Note: the PDK is modified. The flow below ran on ASAP7 with modified .lib files, in which the cells' delays, pin capacitances and power were randomly rescaled. The results are therefore not those of the original ASAP7. The other PDK files (.lef, .gds, wire RC) are unchanged.

--- src/rtl/prog_loader_pkg.sv ---
// Shared definitions for the program loader and the instruction decoder:
// field widths, opcode values, loader FSM state encoding and an opcode
// legality helper.
package prog_loader_pkg;

    localparam int OPBTS  = 5;
    localparam int OPRBTS = 11;

    localparam logic [OPBTS-1:0] HLT  = 5'b00000;
    localparam logic [OPBTS-1:0] STO  = 5'b00001;
    localparam logic [OPBTS-1:0] LD   = 5'b00010;
    localparam logic [OPBTS-1:0] LDI  = 5'b00011;
    localparam logic [OPBTS-1:0] ADD  = 5'b00100;
    localparam logic [OPBTS-1:0] ADDI = 5'b00101;
    localparam logic [OPBTS-1:0] SUB  = 5'b00110;
    localparam logic [OPBTS-1:0] SUBI = 5'b00111;

    typedef enum logic [2:0] {
        IDLE  = 3'd0,
        HIGH  = 3'd1,
        LOW   = 3'd2,
        WRITE = 3'd3,
        DONE  = 3'd4
    } state_t;

    // Any opcode above the last defined instruction is not executable.
    function automatic logic opcode_illegal(input logic [OPBTS-1:0] op);
        return (op > SUBI);
    endfunction

endpackage

--- src/rtl/prog_loader.sv ---
// Program loader: assembles pairs of received bytes (high byte first) into
// 16-bit instruction words and writes them to program memory at consecutive
// addresses starting from 0. A load ends on a HLT word or after the word at
// the top address has been written; the address never wraps.
// Optional build macro PROG_LOADER_OPCHECK_EN: reject opcodes above SUBI,
// flag o_err, skip the write and end the load.
module prog_loader #(
    parameter int OPBTS   = prog_loader_pkg::OPBTS,
    parameter int OPRBTS  = prog_loader_pkg::OPRBTS,
    parameter int ADDRBTS = 11
) (
    input  logic                     i_clk,
    input  logic                     i_rst,
    input  logic                     i_start,
    input  logic [7:0]               i_rx_data,
    input  logic                     i_rx_valid,
    output logic                     o_wr_en,
    output logic [ADDRBTS-1:0]       o_wr_addr,
    output logic [OPBTS+OPRBTS-1:0]  o_wr_data,
    output logic                     o_busy,
    output logic                     o_done,
    output logic                     o_err
);

    import prog_loader_pkg::*;

    localparam int                 WORD_W   = OPBTS + OPRBTS;
    localparam logic [ADDRBTS-1:0] ADDR_MAX = {ADDRBTS{1'b1}};
    localparam logic [ADDRBTS-1:0] ADDR_ONE = {{(ADDRBTS-1){1'b0}}, 1'b1};

    state_t              state_r;
    state_t              state_n_s;
    logic [ADDRBTS-1:0]  addr_r;
    logic [WORD_W-1:0]   word_r;
    logic                wr_en_r;
    logic                busy_r;
    logic                done_r;
    logic                start_s;
    logic                last_s;
    logic                bad_word_s;

    // A start only counts when the loader is idle; in every other state it is ignored.
    assign start_s = (state_r == IDLE) && i_start;

    // Final word of a load: a HLT, or the top of the address space.
    assign last_s = (word_r[WORD_W-1 -: OPBTS] == HLT) || (addr_r == ADDR_MAX);

`ifdef PROG_LOADER_OPCHECK_EN
    logic err_r;

    // Illegal-opcode flag: set by a bad high byte, sticky until the next accepted start.
    always_ff @(posedge i_clk or negedge i_rst) begin
        if (!i_rst) begin
            err_r <= 1'b0;
        end else if (start_s) begin
            err_r <= 1'b0;
        end else if ((state_r == HIGH) && i_rx_valid && opcode_illegal(i_rx_data[7 -: OPBTS])) begin
            err_r <= 1'b1;
        end else begin
            err_r <= err_r;
        end
    end

    assign bad_word_s = err_r;
    assign o_err      = err_r;
`else
    assign bad_word_s = 1'b0;
    assign o_err      = 1'b0;
`endif

    // FSM state register.
    always_ff @(posedge i_clk or negedge i_rst) begin
        if (!i_rst) begin
            state_r <= IDLE;
        end else begin
            state_r <= state_n_s;
        end
    end

    // Next-state logic: bytes advance HIGH->LOW->WRITE; WRITE loops or finishes.
    always_comb begin
        state_n_s = state_r;
        case (state_r)
            IDLE: begin
                if (i_start) begin
                    state_n_s = HIGH;
                end else begin
                    state_n_s = IDLE;
                end
            end
            HIGH: begin
                if (i_rx_valid) begin
                    state_n_s = LOW;
                end else begin
                    state_n_s = HIGH;
                end
            end
            LOW: begin
                if (i_rx_valid && bad_word_s) begin
                    state_n_s = DONE;
                end else if (i_rx_valid) begin
                    state_n_s = WRITE;
                end else begin
                    state_n_s = LOW;
                end
            end
            WRITE: begin
                if (last_s) begin
                    state_n_s = DONE;
                end else begin
                    state_n_s = HIGH;
                end
            end
            DONE: begin
                state_n_s = IDLE;
            end
            default: begin
                state_n_s = IDLE;
            end
        endcase
    end

    // Byte assembly: high byte lands in the upper half, low byte in the lower half.
    always_ff @(posedge i_clk or negedge i_rst) begin
        if (!i_rst) begin
            word_r <= {WORD_W{1'b0}};
        end else if ((state_r == HIGH) && i_rx_valid) begin
            word_r[WORD_W-1 -: 8] <= i_rx_data;
        end else if ((state_r == LOW) && i_rx_valid) begin
            word_r[7:0] <= i_rx_data;
        end else begin
            word_r <= word_r;
        end
    end

    // Address counter: cleared by a start, advanced only when another word follows.
    always_ff @(posedge i_clk or negedge i_rst) begin
        if (!i_rst) begin
            addr_r <= {ADDRBTS{1'b0}};
        end else if (start_s) begin
            addr_r <= {ADDRBTS{1'b0}};
        end else if ((state_r == WRITE) && !last_s) begin
            addr_r <= addr_r + ADDR_ONE;
        end else begin
            addr_r <= addr_r;
        end
    end

    // Registered status and strobe outputs, aligned with the state they describe.
    always_ff @(posedge i_clk or negedge i_rst) begin
        if (!i_rst) begin
            wr_en_r <= 1'b0;
            busy_r  <= 1'b0;
            done_r  <= 1'b0;
        end else begin
            wr_en_r <= (state_n_s == WRITE);
            busy_r  <= (state_n_s == HIGH) || (state_n_s == LOW) || (state_n_s == WRITE);
            if (start_s) begin
                done_r <= 1'b0;
            end else if (state_n_s == DONE) begin
                done_r <= 1'b1;
            end else begin
                done_r <= done_r;
            end
        end
    end

    assign o_wr_en   = wr_en_r;
    assign o_wr_addr = addr_r;
    assign o_wr_data = word_r;
    assign o_busy    = busy_r;
    assign o_done    = done_r;

endmodule

--- config.mk ---
export PLATFORM = asap7
export DESIGN_NAME = prog_loader
export DESIGN_NICKNAME = d
export VERILOG_FILES = /design/src/rtl/prog_loader_pkg.sv /design/src/rtl/prog_loader.sv
export SDC_FILE = /design/constraint.sdc
export NUM_CORES = 1
export LEC_CHECK = 0
export BUFFER_PORTS_ARGS = -buffer_cell BUFx4_ASAP7_75t_R
export CORE_UTILIZATION = 45
export CORNER = WC
export DETAILED_ROUTE_END_ITERATION = 10
export PLACE_DENSITY = 0.67
export SYNTH_ARGS = -nofsm -noshare
export SYNTH_HDL_FRONTEND = slang
export SYNTH_SLANG_ARGS = --single-unit
export WC_NLDM_LIB_FILES = /design/modified/asap7sc7p5t_AO_RVT_SS_nldm_211120.lib /design/modified/asap7sc7p5t_INVBUF_RVT_SS_nldm_220122.lib /design/modified/asap7sc7p5t_OA_RVT_SS_nldm_211120.lib /design/modified/asap7sc7p5t_SIMPLE_RVT_SS_nldm_211120.lib /design/modified/asap7sc7p5t_SEQ_RVT_SS_nldm_220123.lib
--- constraint.sdc ---
# times in ps, capacitances in fF
create_clock -name i_clk -period 574 [get_ports i_clk]
set_input_delay 28.7 -clock i_clk [delete_from_list [all_inputs] [get_ports i_clk]]
set_output_delay 28.7 -clock i_clk [all_outputs]
set_load 2 [all_outputs]
--- asap7_excerpts/config.mk ---
# From asap7/config.mk (excerpt)
# A value set with ?= is a default, which the design's own settings replace.
export DONT_USE_CELLS          = *x1p*_ASAP7* *xp*_ASAP7*
export DONT_USE_CELLS          += SDF* ICG*
export IO_PLACER_H             ?= M4
export IO_PLACER_V             ?= M5
export MIN_ROUTING_LAYER       ?= M2
export MIN_CLK_ROUTING_LAYER   ?= M4
export MAX_ROUTING_LAYER       ?= M7
--- asap7_excerpts/tech.lef ---
# From asap7/lef/asap7_tech_1x_201209.lef (excerpt)
LAYER M1
  TYPE ROUTING ;
  DIRECTION VERTICAL ;
  PITCH 0.036 ;
  WIDTH 0.018 ;
END M1
LAYER M2
  TYPE ROUTING ;
  DIRECTION HORIZONTAL ;
  WIDTH 0.018 ;
  PITCH 0.045 0.036 ;
END M2
LAYER M3
  TYPE ROUTING ;
  DIRECTION VERTICAL ;
  PITCH 0.036 ;
  WIDTH 0.018 ;
END M3
LAYER M4
  TYPE ROUTING ;
  DIRECTION HORIZONTAL ;
  PITCH 0.048 ;
  WIDTH 0.024 ;
END M4
LAYER M5
  TYPE ROUTING ;
  DIRECTION VERTICAL ;
  PITCH 0.048 ;
  WIDTH 0.024 ;
END M5
LAYER M6
  TYPE ROUTING ;
  DIRECTION HORIZONTAL ;
  PITCH 0.064 ;
  WIDTH 0.032 ;
END M6
LAYER M7
  TYPE ROUTING ;
  DIRECTION VERTICAL ;
  PITCH 0.064 ;
  WIDTH 0.032 ;
  TYPE ROUTING ;
  DIRECTION VERTICAL ;
END M7
# From asap7/lef/asap7sc7p5t_28_R_1x_220121a.lef (excerpt)
SITE asap7sc7p5t
  CLASS CORE ;
  SIZE 0.054 BY 0.270 ;
END asap7sc7p5t
--- asap7_excerpts/setRC.tcl ---
# From asap7/setRC.tcl (excerpt)
# Resistance in kohm and capacitance in fF, per um of wire. Final timing uses extracted values instead.
set_layer_rc -layer M2 -resistance 4.62311E-02 -capacitance 1.84542E-01
set_layer_rc -layer M3 -resistance 3.63251E-02 -capacitance 1.53955E-01
set_layer_rc -layer M4 -resistance 2.03083E-02 -capacitance 1.89434E-01
set_layer_rc -layer M5 -resistance 1.93005E-02 -capacitance 1.71593E-01
set_layer_rc -layer M6 -resistance 1.18619E-02 -capacitance 1.76146E-01
set_layer_rc -layer M7 -resistance 1.25311E-02 -capacitance 1.47030E-01
set_wire_rc -signal -resistance 3.23151E-02 -capacitance 1.73323E-01
set_wire_rc -clock -resistance 5.13971E-02 -capacitance 1.44549E-01
--- asap7_excerpts/modified/cells.lib ---
/* modified .lib (not the original values) */
/* An excerpt, not the whole library; the values are the modified ones that the flow read. Cells:
   for some kinds of gate, the type with the most instances after synthesis. It also covers part of
   the worst setup path after layout. Some of that path's arcs have their delay table, with only the
   index points near the path's slews and loads. Where several tables fit an arc's edges, the
   slowest sets its delay; tables that set no delay on this path are left out. Further tables are
   examples, with their first few index points only. Units and nominal conditions, the same in each
   file, are given once. Everything else is left out. */
/* /design/modified/asap7sc7p5t_AO_RVT_SS_nldm_211120.lib (modified) */
library (asap7sc7p5t_AO_RVT_SS_nldm_211120) {
  delay_model : table_lookup;
  capacitive_load_unit (1,ff);
  leakage_power_unit : "1pW";
  time_unit : "1ps";
  voltage_unit : "1V";
  nom_voltage : 0.63;
  lu_table_template (delay_template_7x7_x1) {
    variable_1 : input_net_transition;
    variable_2 : total_output_net_capacitance;
  }
  power_lut_template (power_template_7x7_x1) {
    variable_1 : input_transition_time;
    variable_2 : total_output_net_capacitance;
  }
  cell (AO21x1_ASAP7_75t_R) {
    area : 0.08748;
    leakage_power () {
      value : 2169.98;
    }
    pin (Y) {
      direction : output;
      function : "(A1 * A2) + (B)";
      internal_power () {
        related_pin : "B";
        when : "(!A1 * !A2)";
        rise_power (power_template_7x7_x1) {
          index_1 ("5, 10");
          index_2 ("0.72, 1.44, 2.88");
          values ( \
            "0.0875214, 0.0903926, 0.0925868", \
            "0.0849862, 0.0879684, 0.09037" \
          );
        }
      }
    }
    pin (A1) {
      direction : input;
      capacitance : 0.653423;
    }
    pin (A2) {
      direction : input;
      capacitance : 0.67088;
    }
    pin (B) {
      direction : input;
      capacitance : 0.672009;
    }
  }
  cell (AO21x2_ASAP7_75t_R) {
    area : 0.10206;
    pin (Y) {
      direction : output;
      function : "(A1 * A2) + (B)";
      timing () {
        related_pin : "B";
        timing_sense : positive_unate;
        timing_type : combinational;
        when : "(!A1 * A2)";
        cell_fall (delay_template_7x7_x1) {
          index_1 ("5, 10, 20");
          index_2 ("1.44, 2.88, 5.76");
          values ( \
            "23.8327, 27.1399, 32.5486", \
            "24.6372, 27.938, 33.3452", \
            "26.0969, 29.4027, 34.8154" \
          );
        }
      }
    }
    pin (A1) {
      direction : input;
      capacitance : 0.65399;
    }
    pin (A2) {
      direction : input;
      capacitance : 0.672701;
    }
    pin (B) {
      direction : input;
      capacitance : 0.673466;
    }
  }
}
/* /design/modified/asap7sc7p5t_INVBUF_RVT_SS_nldm_220122.lib (modified) */
library (asap7sc7p5t_INVBUF_RVT_SS_nldm_211120) {
  lu_table_template (delay_template_7x7_x1) {
    variable_1 : input_net_transition;
    variable_2 : total_output_net_capacitance;
  }
  power_lut_template (power_template_7x7_x1) {
    variable_1 : input_transition_time;
    variable_2 : total_output_net_capacitance;
  }
  cell (BUFx3_ASAP7_75t_R) {
    area : 0.08748;
    leakage_power () {
      value : 4271.56;
    }
    pin (Y) {
      direction : output;
      function : "A";
      timing () {
        related_pin : "A";
        timing_sense : positive_unate;
        timing_type : combinational;
        cell_rise (delay_template_7x7_x1) {
          index_1 ("5, 10");
          index_2 ("1.44, 2.88");
          values ( \
            "16.4253, 19.2943", \
            "17.7724, 20.6292" \
          );
        }
      }
    }
    pin (A) {
      direction : input;
      capacitance : 0.858052;
    }
  }
  cell (INVx1_ASAP7_75t_R) {
    area : 0.04374;
    leakage_power () {
      value : 1725.47;
    }
    pin (Y) {
      direction : output;
      function : "!A";
      timing () {
        related_pin : "A";
        timing_sense : negative_unate;
        timing_type : combinational;
        cell_rise (delay_template_7x7_x1) {
          index_1 ("5, 10, 20");
          index_2 ("0.72, 1.44, 2.88");
          values ( \
            "7.7501, 11.4062, 18.6254", \
            "9.13029, 12.8116, 20.0391", \
            "11.8638, 15.6225, 22.8662" \
          );
        }
      }
      internal_power () {
        related_pin : "A";
        rise_power (power_template_7x7_x1) {
          index_1 ("5, 10, 20");
          index_2 ("0.72, 1.44, 2.88");
          values ( \
            "0.084373, 0.0856755, 0.0866014", \
            "0.0819611, 0.0838176, 0.0849091", \
            "0.0791974, 0.080481, 0.0818488" \
          );
        }
      }
    }
    pin (A) {
      direction : input;
      capacitance : 0.636643;
    }
  }
}
/* /design/modified/asap7sc7p5t_OA_RVT_SS_nldm_211120.lib (modified) */
library (asap7sc7p5t_OA_RVT_SS_nldm_211120) {
  lu_table_template (delay_template_7x7_x1) {
    variable_1 : input_net_transition;
    variable_2 : total_output_net_capacitance;
  }
  cell (OA21x2_ASAP7_75t_R) {
    area : 0.10206;
    leakage_power () {
      value : 7012.86;
    }
    pin (Y) {
      direction : output;
      function : "(A1 * B) + (A2 * B)";
      timing () {
        related_pin : "A1";
        timing_sense : positive_unate;
        timing_type : combinational;
        cell_rise (delay_template_7x7_x1) {
          index_1 ("5, 10");
          index_2 ("1.44, 2.88");
          values ( \
            "16.3065, 19.4397", \
            "17.1333, 20.2708" \
          );
        }
      }
    }
    pin (A1) {
      direction : input;
      capacitance : 0.533525;
    }
    pin (A2) {
      direction : input;
      capacitance : 0.564641;
    }
    pin (B) {
      direction : input;
      capacitance : 0.552872;
    }
  }
}
/* /design/modified/asap7sc7p5t_SIMPLE_RVT_SS_nldm_211120.lib (modified) */
library (asap7sc7p5t_SIMPLE_RVT_SS_nldm_211120) {
  lu_table_template (delay_template_7x7_x1) {
    variable_1 : input_net_transition;
    variable_2 : total_output_net_capacitance;
  }
  cell (AND3x1_ASAP7_75t_R) {
    area : 0.08748;
    leakage_power () {
      value : 2095.84;
    }
    pin (Y) {
      direction : output;
      function : "(A * B * C)";
    }
    pin (A) {
      direction : input;
      capacitance : 0.724242;
    }
    pin (B) {
      direction : input;
      capacitance : 0.674696;
    }
    pin (C) {
      direction : input;
      capacitance : 0.673653;
    }
  }
  cell (AND5x1_ASAP7_75t_R) {
    area : 0.11664;
    pin (Y) {
      direction : output;
      function : "(A * B * C * D * E)";
      timing () {
        related_pin : "D";
        timing_sense : positive_unate;
        timing_type : combinational;
        cell_fall (delay_template_7x7_x1) {
          index_1 ("40, 80");
          index_2 ("5.76, 11.52");
          values ( \
            "38.6005, 54.1003", \
            "45.5562, 61.0704" \
          );
        }
      }
    }
    pin (A) {
      direction : input;
      capacitance : 0.634952;
    }
    pin (B) {
      direction : input;
      capacitance : 0.571674;
    }
    pin (C) {
      direction : input;
      capacitance : 0.569926;
    }
    pin (D) {
      direction : input;
      capacitance : 0.569546;
    }
    pin (E) {
      direction : input;
      capacitance : 0.619732;
    }
  }
  cell (NAND2x1_ASAP7_75t_R) {
    area : 0.08748;
    leakage_power () {
      value : 1744.03;
    }
    pin (Y) {
      direction : output;
      function : "(!A) + (!B)";
      timing () {
        related_pin : "A";
        timing_sense : negative_unate;
        timing_type : combinational;
        cell_rise (delay_template_7x7_x1) {
          index_1 ("5, 10, 20");
          index_2 ("0.72, 1.44");
          values ( \
            "10.4164, 13.7193", \
            "11.5605, 14.8918", \
            "14.0223, 17.3334" \
          );
        }
      }
    }
    pin (A) {
      direction : input;
      capacitance : 1.23936;
    }
    pin (B) {
      direction : input;
      capacitance : 1.23875;
    }
  }
  cell (NOR2x1_ASAP7_75t_R) {
    area : 0.08748;
    leakage_power () {
      value : 2772.69;
    }
    pin (Y) {
      direction : output;
      function : "(!A * !B)";
      timing () {
        related_pin : "A";
        timing_sense : negative_unate;
        timing_type : combinational;
        cell_rise (delay_template_7x7_x1) {
          index_1 ("5, 10, 20");
          index_2 ("0.72, 1.44");
          values ( \
            "8.64571, 11.5288", \
            "9.65762, 12.5621", \
            "11.4094, 14.3355" \
          );
        }
      }
    }
    pin (A) {
      direction : input;
      capacitance : 1.16585;
    }
    pin (B) {
      direction : input;
      capacitance : 1.18501;
    }
  }
  cell (OR3x1_ASAP7_75t_R) {
    area : 0.08748;
    leakage_power () {
      value : 1814.63;
    }
    pin (Y) {
      direction : output;
      function : "(A) + (B) + (C)";
      timing () {
        related_pin : "C";
        timing_sense : positive_unate;
        timing_type : combinational;
        cell_fall (delay_template_7x7_x1) {
          index_1 ("20, 40, 80");
          index_2 ("5.76, 11.52, 23.04");
          values ( \
            "53.424, 73.4678, 112.617", \
            "55.9947, 76.0186, 115.154", \
            "60.5338, 80.619, 119.744" \
          );
        }
      }
    }
    pin (A) {
      direction : input;
      capacitance : 0.702949;
    }
    pin (B) {
      direction : input;
      capacitance : 0.653956;
    }
    pin (C) {
      direction : input;
      capacitance : 0.654623;
    }
  }
  cell (OR4x2_ASAP7_75t_R) {
    area : 0.11664;
    pin (Y) {
      direction : output;
      function : "(A) + (B) + (C) + (D)";
      timing () {
        related_pin : "B";
        timing_sense : positive_unate;
        timing_type : combinational;
        cell_fall (delay_template_7x7_x1) {
          index_1 ("40, 80");
          index_2 ("1.44, 2.88");
          values ( \
            "51.7661, 56.9007", \
            "57.7411, 62.854" \
          );
        }
      }
    }
    pin (A) {
      direction : input;
      capacitance : 0.707078;
    }
    pin (B) {
      direction : input;
      capacitance : 0.649943;
    }
    pin (C) {
      direction : input;
      capacitance : 0.646907;
    }
    pin (D) {
      direction : input;
      capacitance : 0.669805;
    }
  }
  cell (TIEHIx1_ASAP7_75t_R) {
    area : 0.04374;
    leakage_power () {
      value : 2.5956;
    }
    pin (H) {
      direction : output;
      function : "1";
    }
  }
  cell (XOR2x2_ASAP7_75t_R) {
    area : 0.16038;
    leakage_power () {
      value : 5101.87;
    }
    pin (Y) {
      direction : output;
      function : "(A * !B) + (!A * B)";
      timing () {
        related_pin : "A";
        timing_sense : positive_unate;
        timing_type : combinational;
        when : "!B";
        cell_rise (delay_template_7x7_x1) {
          index_1 ("5, 10");
          index_2 ("1.44, 2.88, 5.76");
          values ( \
            "22.0297, 26.1015, 33.1173", \
            "23.0011, 27.0642, 34.075" \
          );
        }
      }
    }
    pin (A) {
      direction : input;
      capacitance : 1.22005;
    }
    pin (B) {
      direction : input;
      capacitance : 1.29766;
    }
  }
}
/* /design/modified/asap7sc7p5t_SEQ_RVT_SS_nldm_220123.lib (modified) */
library (asap7sc7p5t_SEQ_RVT_SS_nldm_220123) {
  lu_table_template (delay_template_7x7) {
    variable_1 : input_net_transition;
    variable_2 : total_output_net_capacitance;
  }
  power_lut_template (passive_power_template_7x1) {
    variable_1 : input_transition_time;
  }
  cell (DFFASRHQNx1_ASAP7_75t_R) {
    area : 0.37908;
    leakage_power () {
      value : 5846.41;
    }
    pin (QN) {
      direction : output;
      function : "IQN";
      timing () {
        related_pin : "CLK";
        timing_sense : non_unate;
        timing_type : rising_edge;
        cell_fall (delay_template_7x7) {
          index_1 ("20, 40, 80");
          index_2 ("5.76, 11.52");
          values ( \
            "77.9868, 97.596", \
            "82.1268, 101.757", \
            "88.7712, 108.404" \
          );
        }
      }
    }
    pin (CLK) {
      direction : input;
      capacitance : 0.525118;
      internal_power () {
        when : "(!D * !RESETN * !SETN * !QN)";
        rise_power (passive_power_template_7x1) {
          index_1 ("5, 10");
          values ( \
            "0.163446, 0.162236" \
          );
        }
      }
    }
    pin (D) {
      direction : input;
      capacitance : 0.638651;
    }
    pin (RESETN) {
      direction : input;
      capacitance : 0.85187;
    }
    pin (SETN) {
      direction : input;
      capacitance : 1.24196;
    }
    ff (IQN,IQNN) {
      clear : "!SETN";
      clocked_on : "CLK";
      next_state : "!D";
      preset : "!RESETN";
    }
  }
}
(results with the modified .lib)
* Cells and area after synthesis, for the excerpt's cell types
Instances and area:
- INVx1 | count 37, total area 1.618 sq um
- DFFASRHQNx1 | count 33, total area 12.510 sq um
- AO21x1 | count 18, total area 1.575 sq um
- NOR2x1 | count 17, total area 1.487 sq um
- AND3x1 | count 7, total area 0.612 sq um
- OR3x1 | count 7, total area 0.612 sq um
- BUFx3 | count 5, total area 0.437 sq um
- OA21x2 | count 4, total area 0.408 sq um
- AND5x1 | count 2, total area 0.233 sq um
- OR4x2 | count 2, total area 0.233 sq um
- XOR2x2 | count 1, total area 0.160 sq um
- AO21x2 | count 1, total area 0.102 sq um
- NAND2x1 | count 1, total area 0.087 sq um
- TIEHIx1 | count 1, total area 0.044 sq um
- other types (20) | count 40, total area 5.147 sq um
- total | count 176, total area 25.267 sq um

* Cell delays on the worst setup path of the routed design
Loads are pin plus wire capacitance. Wire resistance can move a delay away from a plain table lookup.
Launch: kind reg2reg, launch clock arrival 63.8 ps
Arcs:
- DFFASRHQNx1 | arc CLK -> QN, edge in and out rise -> fall, wire delay to the input 0.0 ps, slew at the input 43.9 ps, fanout 7, load 6.87 fF, arc delay 86.2 ps
- OR4x2 | arc B -> Y, edge in and out fall -> fall, wire delay to the input 0.9 ps, slew at the input 60.6 ps, fanout 2, load 2.56 fF, arc delay 58.7 ps
- OR3x1 | arc C -> Y, edge in and out fall -> fall, wire delay to the input 0.4 ps, slew at the input 24.1 ps, fanout 8, load 7.77 fF, arc delay 60.4 ps
- AND5x1 | arc D -> Y, edge in and out fall -> fall, wire delay to the input 1.1 ps, slew at the input 64.4 ps, fanout 1, load 0.73 fF, arc delay 29.3 ps
- AO21x2 | arc B -> Y, edge in and out fall -> fall, wire delay to the input 0.0 ps, slew at the input 7.9 ps, fanout 1, load 0.68 fF, arc delay 22.5 ps
End of the path: data arrival time 323.3 ps, required time 631.9 ps, setup slack 308.6 ps

(results with the modified .lib)
==> key figures <==
Worst setup path
  • Worst Path Required: roughly 630 ps
  • CP startpoint kind: flop
  • Critical path class: flop to flop
  • Buf/Inv on CP: 0
  • CP max FO: 8
  • Critical path endpoint category: flop
  • Crit path largest cell delay: approximately 86 ps
  • WP data arrival: 323 ps
  • Critical path's slowest cell: DFFASRHQNx1
  • Worst-path cell chain: OR4x2, OR3x1, AND5x1, AO21x2
  • CP top delay family: simple AND/OR/NAND/NOR gates

Floorplan
  • # IOs: 43
  • Core area: 54.3 um2
  • Die width: around 9.5 um
  • Die ar.: 90.1 um2
  • Initial core utilization: ~47%
  • Row count: 27
  • Die height: between 9 and 10 um

Yosys
  • Mapped cell area: between 20 and 30 um2
  • Sequential area share after synthesis: 49.5%
  • Distinct cells, synth: 34
  • Warnings from Yosys: 1
  • Post-synthesis instance total: between 150 and 200
  • Avg Inst Size Synth: between 0.1 and 0.15 um2
  • Flops & latches, synth: 33

Clocking
  • H-Tree Depth: 2
  • Root Buffer: BUFx2
  • CTS tree: built
  • Clock-pin slew on the worst setup and hold paths: 44 ps
  • CTS Buffer Depth: 2
  • CTS resizes: 0
  • Post-CTS Setup Bufs: 0
  • Clock sink count: 33
  • Total CTS buffers: 5
  • Later-pin clock latency in the skew report: between 60 and 70 ps

Power and ir drop
  • Comb pwr share: 51.5%
  • Max rail drop VDD: around 1.7 mV
  • Sw Share: a little over two fifths
  • Total power after layout: between 200 and 250 uW
  • Sequential share of power: 33.3%
  • Psw: ~95 uW
  • Clk pwr share: 15.3%
  • Pleak: ~560 nW
  • Int Pwr: 128 uW
  • Power per cell area: between 6000 and 7000 mW/mm2

STA
  • Hold slack: approximately 3.4 ps
  • Max-slew violation count: 0
  • Rel. slew slack: around 53%
  • Fin Setup TNS: 0 ps
  • Hold Vio Cnt, Final: 0
  • Setup Skew: about 7.5 ps
  • RSZ-0062 raised after global routing: false
  • Worst Tran Pin Value: around 150 ps
  • Min Clock Period, post-route: roughly 270 ps
  • Final setup fails: 0
  • Highest clock rate: between 3000 and 4000 MHz
  • Worst setup margin: between 300 and 400 ps
  • Fraction of the cycle the final worst path needs: approximately 46%

Cells and area
  • Antenna cell count: 0
  • Syn-to-layout area delta: 29.9%
  • # fillers: between 300 and 400
  • Non-Filler Instances: 310
  • Nets: between 200 and 300
  • Design Area, Final: ~33 um2
  • Share of cells above drive strength 1: about a third
  • Fin util: 60.4%

Route
  • Top Layer Used: M5
  • First drt pass iteration count: 4
  • Post-route antenna net violation count: 0
  • Vias per cell: roughly 5.8
  • Vias: approximately 1800
  • WL/cell: roughly 1.5 um
  • M3 WL: around 210 um
  • DRC: 0
  • M4 Wirelength: 43 um
  • Final WL: between 400 and 500 um
  • Drt initial violations: 3
  • M2 wire length: approximately 180 um

Global route
  • Global-route wire length before repair: approximately 740 um
  • Congestion Overflow GR: 0
  • Pin count of the biggest net entering global routing: 34
  • Vias in the first global route: roughly 1700
  • Total Routing Usage GR: approximately 6.6%

Placed design
  • Dpl cell area: 31.6 um2
  • Buffers on Ports: a little over 40
  • Place WS: about 320 ps
  • Dpl cells: approximately 290
  • Gp weighted congestion: roughly 0.55
  • Dpl hpwl: ~330 um

Job
  • Max_cap viols: 0

Run status
  • Status: finished clean

Worst hold path
  • Hold Crit Class: primary input to asynchronous set/reset pin
[cell usage after synthesis, drive strengths merged]
| cell | n | area (um2) |
|---|---|---|
| OR3 | 8 | 0.714 |
| NOR2 | 17 | 1.49 |
| XOR2 | 1 | 0.160 |
| OR2 | 3 | 0.262 |
| DFFASRHQN | 33 | 12.5 |
| AND5 | 2 | 0.233 |
| AO221 | 2 | 0.321 |
| TIEHI | 1 | 0.0437 |
| AO31 | 3 | 0.700 |
| NAND2 | 1 | 0.0875 |
| OA21 | 4 | 0.408 |
| NOR3 | 5 | 0.802 |
| OAI21 | 3 | 0.350 |
| BUF | 9 | 0.875 |
| OR4 | 5 | 0.539 |
| OA31 | 2 | 0.437 |
| INV | 38 | 1.69 |
| AND4 | 4 | 0.423 |
| OA211 | 1 | 0.117 |
| AO21 | 19 | 1.68 |
| AND3 | 8 | 0.714 |
| OR5 | 3 | 0.379 |
| TIELO | 1 | 0.0437 |
| AND2 | 2 | 0.175 |
| AOI21 | 1 | 0.117 |
[worst reg2reg max path, delay by kind of cell (launching register included)]
family             cells  stage delay (ps)
and+or+nand+nor        3              151
DFF                    1               86
AOI/OAI and AO/OA      1               23
[registers in the layout, summed over array words and instances (netlist names)]
signal and count:
o_wr_en 1, o_busy 1, o_wr_addr 11, state_r 3
o_wr_data 16, o_done 1
[cells by family (layout without fill, tap and decap cells)]
family | count (synthesis) | in the layout | share of synthesized area [%]
flops | 33 | 33 | 49.5
other cells | 2 | 34 | 0.346
simple gates | 58 | 58 | 23.0
compound gates | 35 | 35 | 16.3
buf+inv | 47 | 95 | 10.2
xor+xnor | 1 | 1 | 0.635
[routing by layer]
| layer | up-vias | track usage, % |
|---|---|---|
| M1 | 702 | - |
| M2 | 967 | 14.7 |
| M3 | 107 | 11.6 |
| M4 | 34 | 3.03 |
| M5 | 0 | 3.21 |
| M6 | 0 | 0 |
| M7 | - | 0 |
[repair_timing]
action / 4_1_cts / 5_1_grt
hold buffers: 9 / 0
endpoints found under the setup margin: 0 / 0
hold endpoints to repair: 48 / 0
[final timing paths]
| check | start | end | slack (ps) | cells past startpoint |
|---|---|---|---|---|
| worst min-delay path | i_rst | o_wr_addr[2] | 3 | 2 |
| worst min register to register | o_wr_addr[4] | o_wr_addr[4] | 58 | 1 |
| min in group i_clk | i_rx_data[5] | o_wr_data[5] | 13 | 3 |
| max in group asynchronous | i_rst | o_wr_data[6] | 533 | 2 |
| worst max-delay path | o_wr_addr[8] | o_wr_addr[6] | 309 | 4 |
| worst max register to register | o_wr_addr[8] | o_wr_addr[6] | 309 | 4 |
[power by group through the flow]
stage	logic [mW]	registers, mW	clock network [mW]
floorplan	0.0780	0.0730	0
global placement	0.114	0.0753	0
detailed placement	0.115	0.0754	0
CTS	0.116	0.0746	0.0347
global route	0.120	0.0758	0.0360
finish	0.115	0.0745	0.0342
[area by class of cell]
cell class,count,area (um2),share of cell area [%]
clock inverters,1,0.0875,0.266
clock buffers,6,0.539,1.64
repair buffers,50,4.84,14.7
multi-input cells,94,10.1,30.8
tie cells,34,1.49,4.53
inverters,38,1.69,5.15
flip-flops and latches,33,12.5,38.1
well taps,54,1.57,4.80
[layout by cell type, fill, tap and decap left out, drive strengths merged]
master	count
BUF	56
INV	39
DFFASRHQN	33
TIEHI	33
AO21	19
NOR2	17
OR3	8
AND3	8
NOR3	5
OR4	5
OA21	4
AND4	4
OR2	3
OAI21	3
AO31	3
OR5	3
AND5	2
AO221	2
AND2	2
OA31	2
OA211	1
XOR2	1
NAND2	1
AOI21	1
TIELO	1
Power figures use the tool's default switching activity.
